$ cat src/rtl/msk_mod_tx.sv
// msk_mod_tx: burst MSK modulator, AXI-Stream bytes in, continuous-phase I/Q out.
// Frame = preamble, payload bytes MSB-first, zero tail; h=0.5, OSF samples/symbol.
module msk_mod_tx #(
   parameter int          OSF       = 20,
   parameter int          WO        = 16,
   parameter int          AMP       = 30000,
   parameter int          PRE_BITS  = 32,
   parameter logic [31:0] PRE_PAT   = 32'h33333333,
   parameter int          TAIL_BITS = 4
) (
   input  logic          clk,
   input  logic          rst,
   input  logic          smp_en,
   input  logic          tx_en,
   input  logic [7:0]    s_tdata,
   input  logic          s_tvalid,
   input  logic          s_tlast,
   output logic          s_tready,
   output logic [WO-1:0] i_out,
   output logic [WO-1:0] q_out,
   output logic          iq_val,
   output logic          sym_stb,
   output logic          busy,
   output logic          underrun
);
   localparam int  NPH = 4 * OSF;
   localparam int  IW  = $clog2(NPH);
   localparam int  SW  = $clog2(OSF + 1);
   localparam int  BW  = 6;
   localparam real PI  = 3.14159265358979323846;

   localparam logic [1:0] S_IDLE = 2'd0;
   localparam logic [1:0] S_PRE  = 2'd1;
   localparam logic [1:0] S_DATA = 2'd2;
   localparam logic [1:0] S_TAIL = 2'd3;

   function automatic logic [WO-1:0] lut(input int k, input logic sn);
      real a;
      real v;
      a = 2.0 * PI * real'(k) / real'(NPH);
      v = real'(AMP) * (sn ? $sin(a) : $cos(a));
      return WO'(v >= 0.0 ? $rtoi(v + 0.5) : $rtoi(v - 0.5));
   endfunction

   logic [WO-1:0] cos_tab [NPH];
   logic [WO-1:0] sin_tab [NPH];

   for (genvar k = 0; k < NPH; k++) begin : g_lut
      assign cos_tab[k] = lut(k, 1'b0);
      assign sin_tab[k] = lut(k, 1'b1);
   end

   logic [1:0]    state;
   logic [IW-1:0] idx;
   logic [SW-1:0] sc;
   logic [BW-1:0] bc;
   logic [31:0]   shreg;
   logic          cur_last;
   logic [7:0]    buf_data;
   logic          buf_last;
   logic          buf_vld;

   logic          sc_last;
   logic          pre_end;
   logic          data_end;
   logic          data_last;
   logic          data_next;
   logic          data_fill;
   logic          tail_end;
   logic          load;
   logic          unload;
   logic          buf_vld_n;
   logic [IW-1:0] idx_nx;

   // bit boundaries only count on a sample strobe, so they fold in smp_en
   always_comb begin
      sc_last   = (sc == SW'(OSF - 1));
      pre_end   = smp_en && sc_last && (state == S_PRE)
                  && (bc == BW'(PRE_BITS - 1));
      data_end  = smp_en && sc_last && (state == S_DATA)
                  && (bc == BW'(7));
      data_last = data_end && cur_last;
      data_next = data_end && !cur_last && buf_vld;
      data_fill = data_end && !cur_last && !buf_vld;
      tail_end  = smp_en && sc_last && (state == S_TAIL)
                  && (bc == BW'(TAIL_BITS - 1));
      load      = s_tvalid && s_tready;
      unload    = pre_end || data_next;
      buf_vld_n = (buf_vld && !unload) || load;
      if (shreg[31])
         idx_nx = (idx == IW'(NPH - 1)) ? '0 : idx + 1'b1;
      else
         idx_nx = (idx == '0) ? IW'(NPH - 1) : idx - 1'b1;
   end

   assign busy = (state != S_IDLE);

   always_ff @(posedge clk) begin
      if (rst) begin
         state    <= S_IDLE;
         idx      <= '0;
         sc       <= '0;
         bc       <= '0;
         shreg    <= '0;
         cur_last <= 1'b0;
         buf_data <= '0;
         buf_last <= 1'b0;
         buf_vld  <= 1'b0;
         s_tready <= 1'b0;
         i_out    <= '0;
         q_out    <= '0;
         iq_val   <= 1'b0;
         sym_stb  <= 1'b0;
         underrun <= 1'b0;
      end else begin
         iq_val   <= 1'b0;
         sym_stb  <= 1'b0;
         underrun <= 1'b0;
         buf_vld  <= buf_vld_n;
         s_tready <= ~buf_vld_n;
         if (load) begin
            buf_data <= s_tdata;
            buf_last <= s_tlast;
         end
         if (state == S_IDLE) begin
            i_out <= '0;
            q_out <= '0;
            if (tx_en && buf_vld) begin
               state <= S_PRE;
               idx   <= '0;
               sc    <= '0;
               bc    <= '0;
               shreg <= PRE_PAT << (32 - PRE_BITS);
            end
         end else if (smp_en) begin
            i_out   <= cos_tab[idx];
            q_out   <= sin_tab[idx];
            iq_val  <= 1'b1;
            sym_stb <= (sc == '0);
            idx     <= tail_end ? '0 : idx_nx;
            sc      <= sc_last ? '0 : sc + 1'b1;
            if (sc_last) begin
               bc    <= bc + 1'b1;
               shreg <= {shreg[30:0], 1'b0};
            end
            unique case (1'b1)
               pre_end: begin
                  state    <= S_DATA;
                  bc       <= '0;
                  shreg    <= {buf_data, 24'd0};
                  cur_last <= buf_last;
               end
               data_last: begin
                  state <= S_TAIL;
                  bc    <= '0;
                  shreg <= '0;
               end
               data_next: begin
                  bc       <= '0;
                  shreg    <= {buf_data, 24'd0};
                  cur_last <= buf_last;
               end
               data_fill: begin
                  bc       <= '0;
                  shreg    <= {8'h33, 24'd0};
                  cur_last <= 1'b0;
                  underrun <= 1'b1;
               end
               tail_end: state <= S_IDLE;
               default: ;
            endcase
         end
      end
   end

endmodule

$ cat config.mk
export PLATFORM = ihp-sg13g2
export DESIGN_NAME = msk_mod_tx
export DESIGN_NICKNAME = d
export VERILOG_FILES = /design/src/rtl/msk_mod_tx.sv
export SDC_FILE = /design/constraint.sdc
export NUM_CORES = 1
export LEC_CHECK = 0
export ABC_AREA = 0
export BUFFER_PORTS_ARGS = -buffer_cell sg13g2_buf_2
export CORE_UTILIZATION = 40
export DETAILED_ROUTE_END_ITERATION = 6
export GPL_ROUTABILITY_DRIVEN = 0
export SLEW_MARGIN = 10
export SYNTH_ARGS = -nofsm -noshare
export SYNTH_HDL_FRONTEND = slang
export SYNTH_SLANG_ARGS = --single-unit
$ cat constraint.sdc
create_clock -name clk -period 1.9 [get_ports clk]
set_input_delay 0.38 -clock clk [delete_from_list [all_inputs] [get_ports clk]]
set_output_delay 0.38 -clock clk [all_outputs]
set_load 0.02 [all_outputs]
# Word level (Yosys, flattened, before mapping)
# Memory sizes are Yosys's and may differ from the RTL's. A register that Yosys moved wholly into a read port is not among the register bits.
# Index checks and enable logic that the tools add are counted.
[word_totals]
regBits = 67
latch_bits = 0
mem_bits_ro = 4096
memories = 2
input_bits = 14
ram_bits = 0
[memory_table]
columns = ["name", "words", "word_bits", "read_ports", "rd_clocked_by_memory_dff", "write_ports", "line_no", "rtl"]
rows = [
  ["(name not given)", 128, 16, 1, 1, 0, "137", "q_out <= sin_tab[idx];"],
  ["(name not given)", 128, 16, 1, 1, 0, "136", "i_out <= cos_tab[idx];"],
]
[op_classes]
bitwise_logic = 4
add_sub_neg = 4
reduce_logical = 37
shifts = 0
muxes = 28
n_eq_ne = 9
mul = 0
order_cmp = 0
div_mod_pow = 0
[op_table]
columns = ["operator", "count"]
rows = [
  ["two-way mux 32 bit", 4],
  ["case mux 32 bit (3 select lines)", 1],
  ["two-way mux 7 bit", 7],
  ["two-way mux 6 bit", 5],
  ["two-way mux 5 bit", 4],
  ["logical AND 1 bit", 14],
  ["AND reduction 3 bit", 4],
  ["NOT 7 -> 8 bit", 1],
  ["adder 7 x 1 -> 7 bit (second input constant)", 1],
  ["== test 7 bit (second input constant)", 1],
  ["zero test 7 bit", 1],
  ["subtractor 7 x 1 -> 7 bit (second input constant)", 1],
  ["adder 6 x 1 -> 6 bit (second input constant)", 1],
  ["== test 6 x 2 -> 1 bit (second input constant)", 1],
  ["== test 6 x 3 -> 1 bit (second input constant)", 1],
  ["== test 6 x 5 -> 1 bit (second input constant)", 1],
  ["two-way mux 2 bit", 3],
  ["case mux 2 bit (3 select lines)", 1],
  ["nonzero test 2 bit", 3],
  ["adder 5 x 1 -> 5 bit (second input constant)", 1],
  ["== test 5 bit (second input constant)", 1],
  ["zero test 5 bit", 1],
  ["nonzero test 5 bit", 1],
  ["== test 2 bit (second input constant)", 2],
  ["14 further kinds", 21],
]

# Logic depth before layout (Yosys ltp)
# Gate-level depths: netlist (run 1).
[logic_depth]
ltp_word = 11
depth_mapped = 10
depth_no_buf = 7

# Worst setup path before layout (run 1)
# OpenSTA, ideal clock, no wires.
[synth_path]
path_type = "input -> register"
startpoint = "input port smp_en"
endpoint = "register shreg[26]"
setup_slack_ps = 396
setup_time_ps = 126
required_ps = 1774
path_buffers = 3
t_arrival_ps = 1378
path_stages = 9
cell_sequence = "buf_8 nand4_1 or3_1 or3_1 buf_4 and2_1 buf_4 a221oi_1 nor3_1"
[synth_via]
elab_chain_cells = 9
elab_cells_between_ends = 16
cone_classes = "mux (3); reduce/logical (13)"
[synth_lines]
columns = ["element", "line_no", "rtl"]
rows = [
  ["from (decl)", "13", "input logic smp_en,"],
  ["logical AND 1 bit", "78, 80", ""],
  ["logical AND 1 bit", "80", "data_end = smp_en && sc_last && (state == S_DATA)"],
  ["logical AND 1 bit", "81", "&& (bc == BW'(7));"],
  ["logical AND 1 bit", "83, 84", ""],
  ["logical AND 1 bit", "83", "data_next = data_end && !cur_last && buf_vld;"],
  ["OR reduction 2 bit (no line)", "n/a", ""],
  ["case mux 32 bit (3 select lines)", "146", "unique case (1'b1)"],
  ["two-way mux 32 bit", "135", "end else if (smp_en) begin"],
  ["two-way mux 32 bit", "125", "if (state == S_IDLE) begin"],
  ["to (signal assigned)", "133", "shreg <= PRE_PAT << (32 - PRE_BITS);"],
  ["to (signal assigned)", "144", "shreg <= {shreg[30:0], 1'b0};"],
  ["to (signal assigned)", "150", "shreg <= {buf_data, 24'd0};"],
  ["to (decl)", "57", "logic [31:0] shreg;"],
]
# Parallel ways exist; a longest one is shown, timed or not. The select of a mux whose other input is x is not followed.
# A chain may end at the register's enable or synchronous reset.

# Worst setup path in the final report (run 1)
[layout_path]
startpoint = "register idx[2]"
endpoint = "register q_out[5]"
[layout_via]
elab_chain_cells = 1
[layout_lines]
columns = ["element", "line_no", "rtl"]
rows = [
  ["from (decl)", "54", "logic [IW-1:0] idx;"],
  ["from (signal assigned)", "140", "idx <= tail_end ? '0 : idx_nx;"],
  ["NOT 7 -> 8 bit (not written as such)", "137", ""],
  ["to (decl)", "20", "output logic [WO-1:0] q_out,"],
]
# Every way passes these cells.

==> flow_summary.json, run 1 <==
{
  "status": "complete, but fails checks",
  "violations": "fanout limit",
  "htreeDepth": 4,
  "grt-ovfl-total": 0,
  "synth_seq_area_share_pct": 34.81,
  "detail-route-antenna-nets": 0,
  "cts-root-buf": "buf_8",
  "hpwlAfterDp_mm": 31.95,
  "synth_top_cell_by_area": "dfrbpq_1",
  "ys_types": 33,
  "drive_above_1_share_pct": 7.517,
  "syn_area_per_cell_um2": 12.78,
  "fp.coreArea_mm2": 0.03450,
  "r2r_end": "q_out[5]$_SDFFE_PP0P_",
  "fp.dieArea_mm2": 0.04912,
  "final_nets": 1320,
  "cp_slowest_cell": "a221oi_1",
  "leakage_nw": 1191,
  "p_per_area_mw_per_mm2": 325.0,
  "intPower_mw": 4.293,
  "critPathMaxFanout": 8,
  "worstPathRequired_ps": 2080,
  "hold_viol": 0,
  "crit_path_end_kind": "flip-flop",
  "route.metal3.wl_mm": 16.50,
  "wl_metal2_mm": 17.44,
  "cts_tree": "built",
  "first_pass_iters": 5,
  "period_needed_ps": 1741,
  "die_x_um": 221.6,
  "vias": 9300,
  "fin_crit_sh_pct": 91.64,
  "mostFrequentLayoutCells": "150 x buf_1, 145 x o21ai_1, 125 x a21oi_1",
  "power.switching_mw": 0.9829,
  "synthTopCellsByArea": "dfrbpq_1 35%, o21ai_1 9.4%, a21oi_1 8.1%, nor2_1 5.8%, nand2_1 5.5%",
  "pre_cts_ws_ps": 201.3,
  "maxCapViolations": 0,
  "num_tap_cells": 0,
  "wl_metal4_mm": 5.912,
  "start_kind": "flip-flop",
  "antenna_found_initial": 0,
  "post_cts.repair.setup_buffers": 0,
  "pin_count": 51,
  "r2r-start": "idx[2]$_SDFFE_PP0P_",
  "ys_ff_latch": 99,
  "grt_pass1_wl_mm": 60.99,
  "slew_headroom_pct": 82.73,
  "ir_worst_vdd_mv": 8.719,
  "min_path_type": "in -> reg",
  "port_buffers": 50,
  "cp-startpoint": "idx[2]$_SDFFE_PP0P_",
  "rsz0062_at_grt": "false",
  "final_common_cell": "buf_1",
  "cts_buffers": 17,
  "drv_fanout": 1,
  "r2r_setup_slack_ps": 160,
  "fmax_mhz": 574.4,
  "critical_path_class": "reg -> reg",
  "hold_buffers": 0,
  "path_clk_slew_ps": 30,
  "max_stage_delay_ps": 320,
  "rows": 49,
  "syn2layout_area_growth_pct": 16.54,
  "critPathCapture": "q_out[5]$_SDFFE_PP0P_",
  "drt-total-wl_mm": 40.56,
  "crit_chain": "buf_1 > buf_1 > or2_1 > nand2_1 > a221oi_1 > o21ai_1 > a221oi_1 > a21o_1",
  "post_cts_resized": 0,
  "critPathBufInv": 2,
  "track_usage_pct": 10.89,
  "grt_pass1_vias": 8833,
  "worst-r2r-cell-count": 8,
  "arrival_ps": 1920,
  "synth_top_area_share_pct": 34.81,
  "combPwrFrac_pct": 7.9,
  "clock_sinks": 99,
  "p_clk_share_pct": 37.2,
  "swShare_pct": 18.63,
  "drv_slew": 0,
  "crit_cells": 8,
  "post_drt_via_cell_ratio": 7.062,
  "antenna_cells": 0,
  "drtIter0Drc": 1022,
  "fin_worst_skew_ps": 10.85,
  "setup_viol": 0,
  "die_h_um": 221.6,
  "initial_core_util_pct": 40.39,
  "post_drt_wl_per_cell_um": 30.80,
  "grt_max_degree": 17,
  "tightest_slew_ps": 432.9,
  "critical_path.top_delay_family": "compound AO/OA/AOI/OAI gates",
  "syn-cell-area_mm2": 0.01393,
  "clockBufferDepth": 2,
  "p_seq_share_pct": 54.9,
  "synth-warning-count": 1,
  "clkLatencyLatePin_ps": 310,
  "holdWs_ps": 240.7,
  "synthCells": 1090,
  "remaining_drc_errors": 0,
  "fin_ws_ps": 158.9,
  "fin_tns_setup_ps": 0
}
worst min path at each step:
stage | end | startpoint | depth (start not counted) | slack [ps]
floorplan | buf_last$_SDFFE_PP0P_ | buf_last$_SDFFE_PP0P_ | 2 | 280
global placement | i_out[12]$_SDFFE_PP0P_ | i_out[12]$_SDFFE_PP0P_ | 2 | 270
detailed placement | q_out[1]$_SDFFE_PP0P_ | q_out[1]$_SDFFE_PP0P_ | 2 | 280
CTS | buf_data[1]$_SDFFE_PP0P_ | s_tdata[1] | 3 | 210
global route | buf_data[5]$_SDFFE_PP0P_ | s_tdata[5] | 3 | 200
finish | buf_data[1]$_SDFFE_PP0P_ | s_tdata[1] | 3 | 240
power by group through the flow:
stage	combinational [mW]	clock (mW)	sequential (mW)
3_3_place_gp	0.401	0	2.92
4_1_cts	0.402	2.02	2.89
5_1_grt	0.453	2.08	2.90
6_report	0.417	1.96	2.89
3_5_place_dp	0.400	0	2.92
2_1_floorplan	0.277	0	2.92
layout make-up:
cell class | count | area (um2)
fillers | 2222 | 18260
multi-input cells | 833 | 7847
flip-flops and latches | 99 | 4850
repair buffers | 227 | 1843
clock buffers | 17 | 749.3
tie cells | 99 | 718.5
inverters | 29 | 157.9
clock inverters | 13 | 70.76
flip-flops by register name, indices dropped and copies added, names as in the netlist:
register,flops
bc,6
buf_data,8
buf_last,1
buf_vld,1
cur_last,1
i_out,16
idx,7
iq_val,1
q_out,16
s_tready,1
sc,5
shreg,32
state,2
sym_stb,1
underrun,1
logic make-up (layout without fill, tap and decap cells):
family                    count (synthesis)  in the layout  synth area share, %
AOI/OAI and AO/OA                       393            393                28.82
xor gates and xnor gates                 14             14                1.459
buffers and inverters                   157            286                8.817
DFF                                      99             99                34.81
muxes                                     3              3               0.3907
other                                     1             99              0.05210
and+or+nand+nor                         423            423                25.64
cells in the mapped netlist, drive strengths merged:
cell type	instances
xnor2	9
nor3	41
nand2b	20
and3	4
inv	29
buf	128
tiehi	1
or2	19
nor2	114
o21ai	145
mux2	3
or4	2
or3	6
and2	23
a22oi	48
a221oi	51
a21oi	125
nor4	17
nand4	8
nor2b	29
and4	1
a21o	24
nand3b	3
nand3	30
xor2	5
nand2	106
dfrbpq	99
through the flow:
| step | total power [mW] | utilization, % | std cells | area (um2) |
|---|---|---|---|---|
| 2_1_floorplan | 3.193 | - | 1188 | 14640 |
| 3_3_place_gp | 3.323 | 44.69 | 1287 | 15420 |
| 3_5_place_dp | 3.322 | 44.69 | 1287 | 15420 |
| 4_1_cts | 5.315 | 47.07 | 1317 | 16240 |
| 5_1_grt | 5.431 | 47.07 | 1317 | 16240 |
| 6_report | 5.277 | 47.07 | 1317 | 16240 |
worst min-delay path: stages:
cell	delay (ps)
buf_2	60
nand2_1	30
a21oi_1	50
metal layers:
metal	track usage [%]	part of all wire (%)	vias up
Metal1	-	-	4277
Metal2	26.17	43	4153
Metal5	0.3087	1.7	-
Metal4	2.158	15	71
Metal3	16.14	41	799
(Power assumes the default switching activity.)
==> inputs of run 2 (changes only) <==
--- a/config.mk
+++ b/config.mk
@@ -10,6 +10,7 @@
 export CORE_UTILIZATION = 40
 export DETAILED_ROUTE_END_ITERATION = 6
 export GPL_ROUTABILITY_DRIVEN = 0
+export PLACE_DENSITY_LB_ADDON = 0.15
 export SLEW_MARGIN = 10
 export SYNTH_ARGS = -nofsm -noshare
 export SYNTH_HDL_FRONTEND = slang
==> flow_summary.json, run 2 (synthesized netlist as in run 1, its figures left out) <==
{
  "status": "complete, but fails checks",
  "violations": "fanout limit",
  "vias": 9203,
  "grt_pass1_vias": 8764,
  "post_cts.repair.setup_buffers": 0,
  "final_common_cell": "buf_1",
  "cts_buffers": 17,
  "ir_worst_vdd_mv": 20.17,
  "crit_path_end_kind": "flip-flop",
  "largestRegisters": "shreg (32), i_out (16), q_out (16)",
  "cts_tree": "built",
  "drtIter0Drc": 909,
  "antenna_cells": 0,
  "post_drt_via_cell_ratio": 6.920,
  "fin_tns_setup_ps": 0,
  "grt-ovfl-total": 0,
  "grt_max_degree": 17,
  "start_kind": "flip-flop",
  "hold_viol": 0,
  "pin_count": 51,
  "die_h_um": 221.6,
  "mostFrequentLayoutCells": "170 x buf_1, 145 x o21ai_1, 125 x a21oi_1",
  "period_needed_ps": 1712,
  "final_nets": 1333,
  "port_buffers": 50,
  "hold_buffers": 0,
  "htreeDepth": 4,
  "critical_path_class": "reg -> reg",
  "nFillCells": 2173,
  "fmax_mhz": 584.1,
  "min_path_type": "in -> reg",
  "arrival_ps": 1900,
  "slew_headroom_pct": 81.07,
  "p_per_area_mw_per_mm2": 324.0,
  "maxCapViolations": 0,
  "initial_core_util_pct": 40.39,
  "fin_crit_sh_pct": 90.11,
  "critPathMaxFanout": 8,
  "fp.dieArea_mm2": 0.04912,
  "clkLatencyLatePin_ps": 310,
  "setup_viol": 0,
  "syn2layout_area_growth_pct": 17.22,
  "first_pass_iters": 4,
  "hpwlAfterDp_mm": 33.42,
  "fp.coreArea_mm2": 0.03450,
  "die_x_um": 221.6,
  "drv_slew": 0,
  "finalPower_mw": 5.291,
  "detail-route-antenna-nets": 0,
  "post_cts_resized": 0,
  "drt-total-wl_mm": 42.18,
  "drv_fanout": 1,
  "leakage_nw": 1191,
  "clock_sinks": 99,
  "fin_worst_skew_ps": 3.316,
  "worstPathRequired_ps": 2090,
  "top_register": "shreg",
  "cts-root-buf": "buf_8",
  "rsz0062_at_grt": "false",
  "tightest_slew_ps": 474.7,
  "post_drt_wl_per_cell_um": 31.72,
  "antenna_found_initial": 0,
  "path_clk_slew_ps": 30,
  "rows": 49,
  "largest_register_ffs": 32,
  "clockBufferDepth": 2,
  "utilization_pct": 47.34,
  "num_tap_cells": 0,
  "drive_above_1_share_pct": 6.917,
  "grt_pass1_wl_mm": 62.52,
  "track_usage_pct": 11.36,
  "remaining_drc_errors": 0
}
==> run 2: cell count changes in the layout (fill, tap and decap cells not counted), sizes merged <==
cell | before | now
buf | 244 | 257
==> run 2: area by class of cell <==
| class | count | area (um2) | area share [%] |
|---|---|---|---|
| clock inverter | 13 | 70.76 | 0.4333 |
| clock buffer | 17 | 749.3 | 4.588 |
| multi-input combinational | 833 | 7847 | 48.05 |
| inverter | 29 | 157.9 | 0.9666 |
| tie | 99 | 718.5 | 4.400 |
| sequential | 99 | 4850 | 29.70 |
| timing repair buffer | 240 | 1938 | 11.87 |
==> run 2: metal layers <==
| metal | GRT usage [%] | vias up | wire length, um |
|---|---|---|---|
| Metal5 | 0.09333 | - | 404 |
| Metal4 | 1.441 | 52 | 5458 |
| Metal3 | 16.90 | 675 | 17350 |
| Metal2 | 28.31 | 4175 | 18970 |
| Metal1 | - | 4301 | - |
==> run 2: worst paths after layout <==
kind | from | to | slack, ps | cells after the start
max | idx[2]$_SDFFE_PP0P_ | q_out[5]$_SDFFE_PP0P_ | 190 | 8
max reg2reg | idx[2]$_SDFFE_PP0P_ | q_out[5]$_SDFFE_PP0P_ | 190 | 8
min reg2reg | i_out[12]$_SDFFE_PP0P_ | i_out[12]$_SDFFE_PP0P_ | 280 | 2
min | s_tdata[4] | buf_data[4]$_SDFFE_PP0P_ | 240 | 3
==> run 2: through the flow <==
step	area (um2)	hold WS, ps	std cells	setup WS [ps]
CTS	16330	212.6	1330	244.0
global route	16330	221.4	1330	92.12
global placement	15510	274.6	1300	228.9
floorplan	14640	278.1	1188	396.0
finish	16330	244.0	1330	187.9
detailed placement	15510	279.8	1300	190.6
==> run 2: report_power, final <==
group / total, mW / switching (mW) / internal [mW]
clock: 1.97 / 0.683 / 1.28
sequential: 2.90 / 0.0197 / 2.88
combinational: 0.429 / 0.289 / 0.140
==> run 2: worst max-delay path, cell delays in order, from the launching register on <==
cell and delay [ps]:
dfrbpq_1 350, buf_8 150, buf_2 110, a21oi_1 100, nor4_1 220, a21oi_1 70, a221oi_1 270, a221oi_1 180
a21o_1 140
==> inputs of run 3 (changes only) <==
--- a/config.mk
+++ b/config.mk
@@ -7,10 +7,11 @@
 export LEC_CHECK = 0
 export ABC_AREA = 0
 export BUFFER_PORTS_ARGS = -buffer_cell sg13g2_buf_2
+export CORE_MARGIN = 35
 export CORE_UTILIZATION = 40
 export DETAILED_ROUTE_END_ITERATION = 6
 export GPL_ROUTABILITY_DRIVEN = 0
-export PLACE_DENSITY_LB_ADDON = 0.15
+export PLACE_DENSITY = 0.61
 export SLEW_MARGIN = 10
 export SYNTH_ARGS = -nofsm -noshare
 export SYNTH_HDL_FRONTEND = slang
==> flow_summary.json, run 3 (synthesized netlist as in run 1, its figures left out) <==
{
  "fin_tns_setup_ps": 0,
  "slew_headroom_pct": 78.63,
  "cts_buffers": 17,
  "clock_sinks": 99,
  "power.switching_mw": 0.9823,
  "fmax_mhz": 578.8,
  "pre_cts_ws_ps": 173.9,
  "pin_count": 51,
  "final_nets": 1329,
  "drv_fanout": 1,
  "nFillCells": 2160,
  "post_drt_wl_per_cell_um": 31.56,
  "leakage_nw": 1140,
  "vias": 9233,
  "cts-root-buf": "buf_8",
  "combPwrFrac_pct": 8.0,
  "top_register": "shreg",
  "min_path_type": "in -> reg",
  "initial_core_util_pct": 41.23,
  "remaining_drc_errors": 0,
  "rows": 48,
  "rsz0062_at_grt": "false",
  "largest_register_ffs": 32,
  "setup_viol": 0,
  "ir_worst_vdd_mv": 13.03,
  "drive_above_1_share_pct": 6.787,
  "first_pass_iters": 5,
  "fp.dieArea_mm2": 0.06586,
  "period_needed_ps": 1728,
  "holdWs_ps": 242.8,
  "clkLatencyLatePin_ps": 310,
  "fin_crit_sh_pct": 90.93,
  "post_cts.repair.setup_buffers": 0,
  "mostFrequentLayoutCells": "168 x buf_1, 145 x o21ai_1, 125 x a21oi_1",
  "grt_pass1_wl_mm": 62.68,
  "num_tap_cells": 0,
  "swShare_pct": 18.62,
  "critPathMaxFanout": 8,
  "hold_buffers": 0,
  "drt-total-wl_mm": 41.85,
  "clockBufferDepth": 2,
  "final_common_cell": "buf_1",
  "grt-ovfl-total": 0,
  "post_drt_via_cell_ratio": 6.963,
  "worstPathRequired_ps": 2070,
  "port_buffers": 50,
  "grt_pass1_vias": 8728,
  "detail-route-antenna-nets": 0,
  "tightest_slew_ps": 535.9,
  "antenna_cells": 0,
  "intPower_mw": 4.293,
  "drv_slew": 0,
  "arrival_ps": 1900,
  "start_kind": "flip-flop",
  "status": "complete, but fails checks",
  "grt_max_degree": 17,
  "track_usage_pct": 8.338,
  "hold_viol": 0,
  "p_per_area_mw_per_mm2": 324.4,
  "drtIter0Drc": 958,
  "fin_worst_skew_ps": 16.78,
  "syn2layout_area_growth_pct": 16.73,
  "critical_path_class": "reg -> reg",
  "p_seq_share_pct": 54.9,
  "die_x_um": 256.6,
  "violations": "fanout limit",
  "fp.coreArea_mm2": 0.03379,
  "antenna_found_initial": 0,
  "cts_tree": "built",
  "largestRegisters": "shreg (32), i_out (16), q_out (16)",
  "maxCapViolations": 0,
  "fin_ws_ps": 172.2,
  "htreeDepth": 4,
  "path_clk_slew_ps": 30,
  "die_h_um": 256.6,
  "p_clk_share_pct": 37.2,
  "crit_path_end_kind": "flip-flop",
  "post_cts_resized": 0,
  "hpwlAfterDp_mm": 33.04
}
==> run 3: layout make-up <==
class	count	area (um2)	area share, %
tie	99	718.5	4.418
clock inverter	13	70.76	0.4351
clock buffer	17	749.3	4.607
timing repair buffer	236	1871	11.50
multi-input combinational	833	7847	48.25
sequential	99	4850	29.82
inverter	29	157.9	0.9705
==> run 3: path summary, 6_finish.rpt <==
kind | start | slack, ps | endpoint | depth (start not counted)
hold reg to reg | i_out[12]$_SDFFE_PP0P_ | 280 | i_out[12]$_SDFFE_PP0P_ | 2
setup reg to reg | idx[1]$_SDFFE_PP0P_ | 170 | i_out[1]$_SDFFE_PP0P_ | 8
hold / removal | s_tlast | 240 | buf_last$_SDFFE_PP0P_ | 3
setup / recovery | idx[1]$_SDFFE_PP0P_ | 170 | i_out[1]$_SDFFE_PP0P_ | 8
==> run 3: power groups by stage <==
stage | Sequential [mW] | Clock [mW] | Combinational (mW)
after floorplan | 2.92 | 0 | 0.277
after global placement | 2.92 | 0 | 0.406
after detailed placement | 2.92 | 0 | 0.405
after CTS | 2.89 | 2.01 | 0.407
after global routing | 2.90 | 2.08 | 0.460
final | 2.90 | 1.96 | 0.420
==> run 3: layer usage <==
metal	wire (um)	GRT usage (%)
Metal4	5727	0.9634
Metal2	18650	21.05
Metal3	17290	12.28
Metal5	190	0.05768
==> run 3: metrics by stage <==
stage | total power, mW | utilization (%) | cells | instance area, um2
2_1_floorplan | 3.193 | - | 1188 | 14640
3_3_place_gp | 3.329 | 45.70 | 1296 | 15440
3_5_place_dp | 3.328 | 45.70 | 1296 | 15440
4_1_cts | 5.312 | 48.13 | 1326 | 16260
5_1_grt | 5.440 | 48.13 | 1326 | 16260
6_report | 5.276 | 48.13 | 1326 | 16260
==> run 3: worst max-delay path: stages (launching register included) <==
cell and delay (ps):
dfrbpq_1 290, buf_1 230, buf_1 210, nand2_1 300
nor3_1 220, a221oi_1 80, nand3_1 80, a221oi_1 90
o21ai_1 110
